## config.mk

```make
export PLATFORM = ihp-sg13g2
export DESIGN_NAME = lcd_bus_rx
export DESIGN_NICKNAME = d
export VERILOG_FILES = /design/src/rtl/lcd_bus_rx.sv
export SDC_FILE = /design/constraint.sdc
export NUM_CORES = 1
export LEC_CHECK = 0
export BUFFER_PORTS_ARGS = -buffer_cell sg13g2_buf_2
export CORE_UTILIZATION = 55
export CTS_CLUSTER_DIAMETER = 200
export CTS_CLUSTER_SIZE = 8
export DETAILED_ROUTE_END_ITERATION = 8
export PLACE_DENSITY = 0.86
export SLEW_MARGIN = 20
export SYNTH_ARGS = -nofsm -noshare
export SYNTH_HDL_FRONTEND = slang
export SYNTH_SLANG_ARGS = --single-unit
```

## constraint.sdc

```tcl
create_clock -name clk_i -period 1.3 [get_ports clk_i]
set_input_delay 0.065 -clock clk_i [delete_from_list [all_inputs] [get_ports clk_i]]
set_output_delay 0.065 -clock clk_i [all_outputs]
set_load 0.02 [all_outputs]
```

## src/rtl/lcd_bus_rx.sv

```systemverilog
// LCD-side receiver for an HD44780-style 8-bit parallel bus: synchronises rs/en/data,
// qualifies each strobe's setup and width, and queues {rs,data} words behind ready/valid.
module lcd_bus_rx #(
  parameter int SYNC_STAGES     = 2,
  parameter int EN_MIN_HIGH_CYC = 23,
  parameter int SETUP_MIN_CYC   = 4,
  parameter int FIFO_DEPTH      = 4
) (
  input  logic       clk_i,
  input  logic       rst_n_i,
  input  logic       rs_i,
  input  logic       en_i,
  input  logic [7:0] lcd_data_i,
  output logic [8:0] data_o,
  output logic       data_valid_o,
  input  logic       device_ready_i,
  output logic       timing_err_o,
  output logic       overflow_o
);

  localparam int SW = $clog2(SETUP_MIN_CYC + 1);
  localparam int HW = $clog2(EN_MIN_HIGH_CYC + 1);
  localparam int AW = $clog2(FIFO_DEPTH);
  localparam logic [SW-1:0] SETUP_LIM = SW'(SETUP_MIN_CYC);
  localparam logic [HW-1:0] HIGH_LIM  = HW'(EN_MIN_HIGH_CYC);
  localparam logic [AW:0]   FULL_CNT  = (AW + 1)'(FIFO_DEPTH);

  typedef enum logic [1:0] {
    S_WAIT_LOW,
    S_IDLE,
    S_STROBE
  } state_t;

  logic [SYNC_STAGES-1:0]      en_sync_q, en_sync_d;
  logic [SYNC_STAGES-1:0][8:0] bus_sync_q, bus_sync_d;
  logic                        en_s;
  logic [8:0]                  bus_s;
  logic [SW-1:0]               stab_cnt_q, stab_cnt_d;

  state_t        state_q, state_d;
  logic          bad_q, bad_d;
  logic [HW-1:0] hi_cnt_q, hi_cnt_d;
  logic [8:0]    lat_q, lat_d;
  logic          push_q, push_d;
  logic [8:0]    push_word_q, push_word_d;
  logic          terr_q, terr_d;

  logic [8:0]    mem_q [FIFO_DEPTH];
  logic [AW-1:0] wr_ptr_q, wr_ptr_d;
  logic [AW-1:0] rd_ptr_q, rd_ptr_d;
  logic [AW:0]   count_q, count_d;
  logic          overflow_q, overflow_d;
  logic          pop, full, wr_en;

  // Synchroniser chains; stability is judged by comparing the last two stages, so
  // stab_cnt equals the number of cycles bus_s has already held its current value.
  always_comb begin
    en_sync_d  = {en_sync_q[SYNC_STAGES-2:0], en_i};
    bus_sync_d = {bus_sync_q[SYNC_STAGES-2:0], {rs_i, lcd_data_i}};
    en_s       = en_sync_q[SYNC_STAGES-1];
    bus_s      = bus_sync_q[SYNC_STAGES-1];
    stab_cnt_d = stab_cnt_q;
    if (bus_sync_q[SYNC_STAGES-2] != bus_s) begin
      stab_cnt_d = '0;
    end else if (stab_cnt_q != SETUP_LIM) begin
      stab_cnt_d = stab_cnt_q + 1'b1;
    end
  end

  always_comb begin
    state_d     = state_q;
    bad_d       = bad_q;
    hi_cnt_d    = hi_cnt_q;
    lat_d       = lat_q;
    push_d      = 1'b0;
    push_word_d = push_word_q;
    terr_d      = 1'b0;
    case (state_q)
      S_WAIT_LOW: begin
        if (!en_s) state_d = S_IDLE;
      end
      S_IDLE: begin
        if (en_s) begin
          state_d  = S_STROBE;
          bad_d    = (stab_cnt_q < SETUP_LIM);
          hi_cnt_d = HW'(1);
          lat_d    = bus_s;
        end
      end
      S_STROBE: begin
        if (en_s) begin
          bad_d = bad_q | (bus_s != lat_q);
          if (hi_cnt_q != HIGH_LIM) hi_cnt_d = hi_cnt_q + 1'b1;
        end else begin
          state_d = S_IDLE;
          if (bad_q || (hi_cnt_q < HIGH_LIM)) begin
            terr_d = 1'b1;
          end else begin
            push_d      = 1'b1;
            push_word_d = lat_q;
          end
        end
      end
      default: state_d = S_WAIT_LOW;
    endcase
  end

  // A push into a full FIFO still lands if the head leaves in the same cycle.
  always_comb begin
    pop        = (count_q != '0) && device_ready_i;
    full       = (count_q == FULL_CNT);
    wr_en      = push_q && (!full || pop);
    wr_ptr_d   = wr_en ? wr_ptr_q + 1'b1 : wr_ptr_q;
    rd_ptr_d   = pop ? rd_ptr_q + 1'b1 : rd_ptr_q;
    overflow_d = overflow_q | (push_q && full && !pop);
    count_d    = count_q;
    case ({wr_en, pop})
      2'b10:   count_d = count_q + 1'b1;
      2'b01:   count_d = count_q - 1'b1;
      default: count_d = count_q;
    endcase
  end

  always_ff @(posedge clk_i or negedge rst_n_i) begin
    if (!rst_n_i) begin
      en_sync_q   <= '1;
      bus_sync_q  <= '0;
      stab_cnt_q  <= '0;
      state_q     <= S_WAIT_LOW;
      bad_q       <= 1'b0;
      hi_cnt_q    <= '0;
      lat_q       <= '0;
      push_q      <= 1'b0;
      push_word_q <= '0;
      terr_q      <= 1'b0;
      wr_ptr_q    <= '0;
      rd_ptr_q    <= '0;
      count_q     <= '0;
      overflow_q  <= 1'b0;
    end else begin
      en_sync_q   <= en_sync_d;
      bus_sync_q  <= bus_sync_d;
      stab_cnt_q  <= stab_cnt_d;
      state_q     <= state_d;
      bad_q       <= bad_d;
      hi_cnt_q    <= hi_cnt_d;
      lat_q       <= lat_d;
      push_q      <= push_d;
      push_word_q <= push_word_d;
      terr_q      <= terr_d;
      wr_ptr_q    <= wr_ptr_d;
      rd_ptr_q    <= rd_ptr_d;
      count_q     <= count_d;
      overflow_q  <= overflow_d;
    end
  end

  always_ff @(posedge clk_i) begin
    if (wr_en) mem_q[wr_ptr_q] <= push_word_q;
  end

  always_comb begin
    data_valid_o = (count_q != '0);
    data_o       = data_valid_o ? mem_q[rd_ptr_q] : 9'h000;
    timing_err_o = terr_q;
    overflow_o   = overflow_q;
  end

endmodule

```

==> metrics, run 1 <==
status=complete, but fails checks; failing checks=max-fanout violations; number of buffers created by CTS=17; worst hold path type=flop to flop; Net Sw Power=~0.84 mW; well tap count=0; # IOs=25; Tcrit/Tclk final=0.930; Sw Ratio=0.141; Layout Utilization=0.654; vias in the first global route=between 2000 and 3000; Detail Route Antenna Nets=0; Max Cap Viol=0; Ant. Diodes=0; hold_sp=en_sync_q[0]; Worst R2R Start=hi_cnt_q[1]; area delta synth->final=15.4%; Synth top area share=0.623; Slew Viols, Final=0; RSZ-0062 raised after global routing=false; f_max=~830 MHz; largest net degree at the start of global routing=17; PwrDens=just under 700 nW/um^2; routed vias/inst=slightly below 6; P_leak=between 300 and 400 nW; IO buf count=24; detailed-route via count=around 2400; core box area=between 10000 and 15000 sq um; synth top area cells=dfrbpq_1 62%, mux2_1 13%, mux4_1 4.6%; wire length per cell=about 25 um; Die ar.=around 23000 sq um; critical path data required time=1.24 ns; worst-margin pin slew=~0.31 ns; final setup vio count=0; clock slew at reported path FFs=~0.03 ns; warnings from Yosys=1; Yosys cell types=29; endpoint type of the worst setup path=primary output; Longest Clk Path Bufs=2; initial antenna violation count=0; cell area after layout=8610 sq um; Synth Cell Area=about 7500 sq um; CTS root buffer=buf_4; share of cells above drive strength 1=0.123; minimum hold slack=around 0.19 ns; #FFs+latches synth=95; Gate power share=0.038; Chip Height=roughly 150 um; first-pass GRT wire length=around 17 mm; Int Power=5.11 mW; Tot GR Track Use=0.0638; Data arrival, critical path=between 1 and 1.5 ns; WS Path Type=flop to primary output; Post-Syn Instances=approximately 300; Clock Latency Late Sink=0.33 ns; Detailed Route Iter0 Violations=approximately 100; NumNets Final=approximately 420; CP startpoint=rd_ptr_q[0]; min Tclk post-route=between 1 and 1.5 ns; filler instances=roughly 580; Yosys top cell by area=dfrbpq_1; Syn Area/Cell=~24 sq um; H-tree levels=4; critical path fanouts, max=8; total clock sinks=between 90 and 100; sequential power share=0.695; chip width=about 150 um; pre-CTS setup slack=approximately 0.084 ns; Setup Skew=around 0.0047 ns; setup ws final=between 0.09 and 0.1 ns; final wirelength=between 10 and 15 mm; Seq/Total Area, Yosys=0.623; Hold Violations, Final=0; TNS Setup=0 ns; Cells after DPL=about 380; internal reg-to-reg setup slack=around 0.10 ns; worst vdd ir=roughly 11000 uV; Clk network pwr share=0.268; CTS tree=built; number of remaining DRC errors=0; Startpoint Class=flop; row count=30; Detail Placement HPWL=roughly 7.5 mm; DR pass1 iterations=4; max-fanout violation count=1; GRT overflow=0; Layout Cells excl Fill=407; total power draw=5.95 mW; slew margin rel.=0.878; Starting Density=0.567; Placer Congestion=0.463; DP Area=8010 sq um
[worst paths after layout]
kind / end / cells past startpoint
max: data_o[4] / 4
min: en_sync_q[1] / 0
max reg2reg: push_word_q[3] / 5
min reg2reg: en_sync_q[1] / 0
max in group asynchronous: rd_ptr_q[1] / 4
min in group asynchronous: stab_cnt_q[0] / 2
[synth_stat cells]
cell type  instances
dfrbpq_1          95
mux2_1            55
nor2b_1           18
xnor2_1           16
o21ai_1           14
inv_1             13
nor3_1            11
mux4_1             9
a21oi_1            8
nand2_1            8
xor2_1             8
nand3_1            7
buf_1              6
nand4_1            5
nor2_1             5
buf_4              4
nand2b_1           3
nand3b_1           3
a22oi_1            2
and2_1             2
buf_2              2
buf_8              2
nor4_1             2
or2_1              2
a221oi_1           1
and3_1             1
and4_1             1
nor3_2             1
tiehi              1
[final cells by class]
| cell class | count | area [sq um] | area share |
|---|---|---|---|
| Sequential cell | 95 | 4650 | 0.540 |
| Multi-Input combinational cell | 182 | 2570 | 0.298 |
| Timing Repair Buffer | 63 | 664 | 0.0771 |
| Clock buffer | 17 | 392 | 0.0455 |
| Tie cell | 36 | 261 | 0.0303 |
| Inverter | 13 | 70.8 | 0.00821 |
| Clock inverter | 1 | 5.44 | 0.000632 |
[cells by family (layout without fill, tap and decap cells)]
family,after synthesis,in the layout,share of synthesized area
muxes,64,64,0.180
buffers and inverters,27,94,0.0318
other,1,36,0.000972
DFF,95,95,0.623
and+or+nand+nor,69,69,0.0860
xor gates and xnor gates,24,24,0.0467
AOI/OAI and AO/OA,25,25,0.0316
[power groups by stage]
stage | Sequential (mW) | Clock, mW | Combinational, mW
detailed placement | 4.17 | 0 | 0.198
finish | 4.13 | 1.59 | 0.223
floorplan | 4.15 | 0 | 0.141
CTS | 4.13 | 1.63 | 0.221
global route | 4.15 | 1.73 | 0.249
global placement | 4.16 | 0 | 0.189
[state kept, by name (all words and copies together), names as in the netlist, 3 cells and up]
name,cells
count_q,3
lat_q,9
push_word_q,9
hi_cnt_q,5
bus_s,9
stab_cnt_q,3
bus_sync_d,9
mem_q,36
[routing by layer]
layer | vias up | routed length (um) | GRT usage
Metal3 | 51 | 3990 | 0.0909
Metal1 | 1328 | - | -
Metal5 | - | 0 | 0
Metal2 | 1040 | 5760 | 0.173
Metal4 | 0 | 255 | 0.00158
[worst max-delay path: stages (launching register included)]
cell and delay (ns):
dfrbpq_1 0.26, buf_8 0.15, mux4_1 0.23, nor2b_1 0.08, buf_2 0.09
[repair_timing]
| item | in CTS | in global routing |
|---|---|---|
| pin swaps | 0 | 0 |
| setup buffers | 0 | 0 |
| resized for setup | 1 | 2 |
| hold buffers | 12 | 0 |
| setup endpoints to repair | 1 | 7 |
| endpoints found under the hold margin | 14 | 0 |
[cell usage in the layout (no fill, tap or decap), drive strengths merged]
| cell | netlist | final |
|---|---|---|
| dfrbpq | 95 | 95 |
| buf | 14 | 68 |
| mux2 | 55 | 55 |
| tiehi | 1 | 36 |
| nor2b | 18 | 18 |
| xnor2 | 16 | 16 |
| inv | 13 | 14 |
| o21ai | 14 | 14 |
| dlygate4sd3 | 0 | 12 |
| nor3 | 12 | 12 |
| mux4 | 9 | 9 |
| nand2 | 8 | 8 |
| xor2 | 8 | 8 |
| a21oi | 8 | 8 |
| nand3 | 7 | 7 |
| nor2 | 5 | 5 |
| nand4 | 5 | 5 |
| nand2b | 3 | 3 |
| nand3b | 3 | 3 |
| or2 | 2 | 2 |
| nor4 | 2 | 2 |
| a22oi | 2 | 2 |
| and2 | 2 | 2 |
| and3 | 1 | 1 |
| a221oi | 1 | 1 |
| and4 | 1 | 1 |
No activity file was read; power rests on OpenSTA's default activity.
==> run 2: changes to the inputs <==
- ABC_AREA: unset -> 1
- clock period: 1.3 -> 1.5 ns (I/O delays scaled with it)
==> run 2 against run 1 <==
The run still ends with max-fanout violations unresolved; clock skew fell by 0.00093 ns; flip-flop and latch count did not move; sequential share of layout area fell by 1.2 points; combinational power barely moved; cell area rose by 2.2%; clock power fell by 12%; register-to-register slack improved by 0.21 ns; area after synthesis rose by 2.4%; die area rose by 1.8%; via count rose by 31%.
==> metrics, run 2 <==
status=complete, but fails checks; failing checks=max-fanout violations; Longest Clk Path Bufs=2 (unchanged); max FFs per register=36 (unchanged); Data arrival, critical path=1.27 ns (+0.13 ns); PwrDens=582 nW/um^2 (-16%); Tot GR Track Use=0.0717 (+0.00789); critical path data required time=1.42 ns (+0.18 ns); filler instances=617 (+6.6%); max-fanout violation count=1 (unchanged); Clock Latency Late Sink=0.34 ns (about the same); CTS tree=built; critical path fanouts, max=8 (unchanged); Routed Metal4 length=226 um (-11%); P_leak=339 nW (-1.6%); worst vdd ir=5270 uV (-51%); well tap count=0 (unchanged); largest net degree at the start of global routing=17 (unchanged); slew margin rel.=0.910 (+0.0313); final wirelength=11.7 mm (+17%); synth top area cells=dfrbpq_1 61%, o21ai_1 9.5%, nand2_1 8.0%; DR pass1 iterations=4 (unchanged); Setup Skew=0.00372 ns (-0.000931 ns); Detailed Route Iter0 Violations=196 (+88%); commonest non-fill, non-tap cell in the layout=dfrbpq_1; Ant. Diodes=0 (unchanged); Cells after DPL=529 (+40%); Yosys cell types=27 (-6.9%); min Tclk post-route=roughly 1.3 ns; Startpoint Class=flop; Detail Placement HPWL=8.75 mm (+16%); hold path depth=0 (unchanged); routed vias/inst=5.65 (-4.9%); Starting Density=0.573 (+0.00653); Syn Area/Cell=17.1 sq um (-30%); Largest Register=mem_q; area delta synth->final=15.2%; register area=4650 sq um (unchanged); TNS Setup=0 ns (unchanged); Tcrit/Tclk final=0.894; core box area=13300 sq um (+1.2%); endpoint type of the worst setup path=primary output; Seq/Total Area, Yosys=0.609 (-0.0146); NumNets Final=573 (+36%); clock slew at reported path FFs=0.04 ns (about the same); Max Cap Viol=0 (unchanged); most frequent cells in the layout=95 x dfrbpq_1, 84 x nand2_1, 80 x o21ai_1; Slew Viols, Final=0 (unchanged); Die ar.=23400 sq um (+1.8%); detailed-route via count=3161 (+31%); Chip Height=153 um (+0.92%); Post-Syn Instances=448 (+47%); row count=30 (unchanged); DR WL Metal3=4.66 mm (+17%); initial antenna violation count=0 (unchanged); wire length per cell=20.9 um (-15%); GRT overflow=0 (unchanged); number of remaining DRC errors=0 (unchanged); H-tree levels=4 (unchanged); Metal2 wire length=6.78 mm (+18%); Multi-input gate area=2460 sq um (-4.1%); Synth top area share=0.609 (-0.0146); warnings from Yosys=1 (unchanged); CTS root buffer=buf_4; WS Path Type=flop to primary output; #FFs+latches synth=95 (unchanged); reg2reg path depth=7 (+2); # IOs=25 (unchanged); Detail Route Antenna Nets=0 (unchanged); main flop type after synthesis=dfrbpq_1; number of buffers created by CTS=17 (unchanged); first-pass GRT wire length=19.4 mm (+16%); total clock sinks=95 (unchanged); cell with the most instances after synthesis=dfrbpq_1; chip width=153 um (+0.92%); minimum hold slack=0.193 ns (-0.000268 ns); f_max=about 750 MHz; Yosys top cell by area=dfrbpq_1; worst hold path type=flop to flop; RSZ-0062 raised after global routing=false; Layout Cells excl Fill=559 (+37%); Synth Cell Area=7650 sq um (+2.4%); Placer Congestion=0.470 (+1.4%); worst-margin pin slew=0.227 ns (-0.0784 ns); top cells by count, synth=95 x dfrbpq_1, 84 x nand2_1, 80 x o21ai_1, 65 x inv_1, 31 x a21oi_1; Hold Violations, Final=0 (unchanged); IO buf count=24 (unchanged); Layout Utilization=0.660 (+0.00628); final setup vio count=0 (unchanged); share of cells above drive strength 1=0.107 (-0.0155); vias in the first global route=3183 (+23%)
run 2: what timing repair did:
item / in CTS / in global routing
hold buffers: 12 / 0
resized for setup: 0 / 2
setup buffers: 0 / 0
hold endpoints to repair: 12 / 0
endpoints found under the setup margin: 0 / 3
run 2: worst paths after layout:
check,from,slack [ns],end
max reg2reg,count_q[0],0.31,mem_q[2][8]
min,en_sync_q[0],0.19,en_sync_q[1]
max in group asynchronous,rst_n_i,0.69,lat_q[3]
max,rd_ptr_q[0],0.16,data_o[4]
min in group asynchronous,rst_n_i,0.28,lat_q[2]
min reg2reg,en_sync_q[0],0.19,en_sync_q[1]
run 2: worst max-delay path, cell delays in order (launching register included):
cell and delay (ns):
dfrbpq_1 0.20, inv_2 0.08, buf_2 0.11, buf_1 0.15
a21oi_1 0.10, o21ai_1 0.06, a21oi_1 0.10, buf_2 0.12
run 2: where the power goes:
part	switching [mW]	internal, mW
clock network	0.590	0.806
logic	0.131	0.0947
registers	0.0453	3.46
total	0.767	4.36
run 2: final cells by class:
class / count / share of cell area
clock inverters: 1 / 0.000618
clock buffers: 17 / 0.0445
multi-input cells: 274 / 0.280
flip-flops and latches: 95 / 0.529
tie cells: 36 / 0.0297
inverters: 67 / 0.0424
repair buffers: 69 / 0.0746
run 2: logic make-up (layout without fill, tap and decap cells):
| group | Yosys count | count (layout) | share of synthesized area |
|---|---|---|---|
| simple gates | 143 | 143 | 0.153 |
| buf+inv | 78 | 154 | 0.0683 |
| compound gates | 113 | 113 | 0.135 |
| flops | 95 | 95 | 0.609 |
| other cells | 1 | 36 | 0.000949 |
| xor+xnor | 18 | 18 | 0.0342 |
run 2: stage by stage:
step           area, sq um  total power [mW]  setup WS (ns)
2_1_floorplan         7900              3.66          0.481
3_3_place_gp          8210              3.72          0.433
3_5_place_dp          8210              3.74          0.327
4_1_cts               8800              5.14         0.0814
5_1_grt               8810              5.28         0.0441
6_report              8810              5.12          0.159
run 2: routing by layer:
metal,vias to the layer above,GRT usage,share of wire
Metal4,4,0,0.019
Metal1,1703,-,-
Metal2,1385,0.198,0.58
Metal3,69,0.101,0.40
Metal5,-,0,0.0012
==> run 3: changes to the inputs <==
- ABC_AREA: 1 -> unset
==> run 3 against run 2 <==
The flow still finishes with violations (max-fanout violations); via count shrank 25%; worst hold slack lost 0.14 ns; routed wire length down 18%; first-iteration DRC count decreased by 39%; critical endpoint is now data_o[7].
==> metrics, run 3 (synthesized netlist as in run 1, its figures left out) <==
Data arrival, critical path=1.29 ns (+0.02 ns); largest net degree at the start of global routing=17 (unchanged); hold_sp=device_ready_i; NumNets Final=416 (-27%); Ant. Diodes=0 (unchanged); Slew Viols, Final=0 (unchanged); post-CTS resize count=0 (unchanged); Setup Skew=0.00217 ns (-0.00155 ns); detailed-route via count=2368 (-25%); Layout Cells excl Fill=402 (-28%); total clock sinks=95 (unchanged); worst vdd ir=8490 uV (+61%); Worst R2R Start=count_q[2]; Die ar.=23000 sq um (-1.8%); Placer Congestion=0.483 (+2.8%); worst hold path type=primary input to flop; Tcrit/Tclk final=0.912 (+0.0182); Detail Route Antenna Nets=0 (unchanged); Longest Clk Path Bufs=2 (unchanged); pre-CTS setup slack=0.195 ns (-0.132 ns); reg2reg path depth=5 (-2); CTS root buffer=buf_4; Tot GR Track Use=0.0604 (-0.0114); well tap count=0 (unchanged); WS Path Type=flop to primary output; final setup vio count=0 (unchanged); TNS Setup=0 ns (unchanged); Largest Register=mem_q; RR Endpoint=mem_q[0][5]; Starting Density=0.567 (-0.00653); initial antenna violation count=0 (unchanged); critical path fanouts, max=8 (unchanged); Startpoint Class=flop; row count=30 (unchanged); PwrDens=604 nW/um^2 (+3.8%); min Tclk post-route=1.37 ns (+0.0273 ns); max FFs per register=36 (unchanged); wire length per cell=23.7 um (+13%); status=complete, but fails checks; setup ws final=0.132 ns (-0.0273 ns); Max Cap Viol=0 (unchanged); CTS Hold Buffers Added=11 (-1); IO buf count=24 (unchanged); Clock Latency Late Sink=0.33 ns (about the same); core box area=13200 sq um (-1.2%); number of remaining DRC errors=0 (unchanged); CTS tree=built; H-tree levels=4 (unchanged); GRT overflow=0 (unchanged); critical path data required time=1.42 ns (about the same); final wirelength=9.54 mm (-18%); commonest non-fill, non-tap cell in the layout=dfrbpq_1; endpoint type of the worst setup path=primary output; number of buffers created by CTS=17 (unchanged); Chip Height=152 um (-0.91%); vias in the first global route=2585 (-19%); RSZ-0062 raised after global routing=false; share of cells above drive strength 1=0.114 (+0.00709); first-pass GRT wire length=16.0 mm (-18%); slew margin rel.=0.890 (-0.0198); hold path depth=4 (+4); max-fanout violation count=1 (unchanged); Post-CTS Setup Inserts=0 (unchanged); clock slew at reported path FFs=0.03 ns (about the same); internal reg-to-reg setup slack=0.16 ns (-0.15 ns); Detailed Route Iter0 Violations=119 (-39%); # IOs=25 (unchanged); Detail Placement HPWL=7.28 mm (-17%); f_max=731 MHz (-2.0%); P_leak=346 nW (+2.1%); chip width=152 um (-0.91%); DR pass1 iterations=4 (unchanged); failing checks=max-fanout violations; most frequent cells in the layout=95 x dfrbpq_1, 55 x mux2_1, 36 x tiehi; routed vias/inst=5.89 (+4.2%); area delta synth->final=14.1%; worst-margin pin slew=0.276 ns (+0.0497 ns); Cells after DPL=373 (-29%); sink of the worst hold path=count_q[2]; Hold Violations, Final=0 (unchanged)
[run 3: cell count changes in the layout (fill, tap and decap cells not counted), moves of 4 or more]
| cell | before | now |
|---|---|---|
| nor2b_1 | 4 | 18 |
| buf_1 | 31 | 19 |
| inv_1 | 65 | 14 |
| mux4_1 | 0 | 9 |
| o21ai_1 | 80 | 14 |
| nand2_2 | 5 | 0 |
| nor2_1 | 17 | 5 |
| mux2_1 | 0 | 55 |
| a21oi_1 | 31 | 8 |
| nor3_1 | 7 | 11 |
| nand2_1 | 84 | 8 |
[run 3: layer usage]
layer | global-route usage | vias up | routed length [um]
Metal5 | 0 | - | 0
Metal4 | 0.000197 | 0 | 139
Metal3 | 0.0920 | 35 | 3960
Metal1 | - | 1316 | -
Metal2 | 0.157 | 1017 | 5430
[run 3: how the worst max path moves through the flow]
| stage | from | to | slack [ns] | cells past startpoint |
|---|---|---|---|---|
| finish | rd_ptr_q[0] | data_o[7] | 0.13 | 4 |
| global route | rd_ptr_q[0] | data_o[1] | 0.06 | 4 |
| CTS | rd_ptr_q[0] | data_o[1] | 0.11 | 4 |
| detailed placement | count_q[2] | mem_q[0][5] | 0.20 | 5 |
| global placement | count_q[0] | mem_q[1][4] | 0.27 | 5 |
| floorplan | count_q[1] | mem_q[0][0] | 0.42 | 6 |
[run 3: power breakdown]
part           internal [mW]  switching (mW)
Combinational          0.104          0.0865
Clock                  0.806           0.576
Sequential              3.52          0.0573
Total                   4.43           0.719
[run 3: cell type report]
class	instances	area (sq um)
multi-input combinational	182	2570
fill	594	4650
tie	36	261
sequential	95	4650
clock inverter	1	5.44
inverter	13	70.8
clock buffer	17	392
timing repair buffer	58	572
[run 3: critical path, stage by stage, from the launching register on]
cell and delay [ns]:
dfrbpq_1 0.24, buf_2 0.24, mux4_1 0.29, nor2b_1 0.08, buf_2 0.10
[run 3: stage by stage]
step / util / power, mW / hold slack [ns] / cell area [sq um]
floorplan: - / 3.72 / 0.107 / 7720
global placement: 0.603 / 3.77 / 0.166 / 7950
detailed placement: 0.603 / 3.78 / 0.166 / 7950
CTS: 0.647 / 5.19 / 0.0346 / 8520
global route: 0.647 / 5.32 / 0.0531 / 8520
finish: 0.647 / 5.15 / 0.0492 / 8520
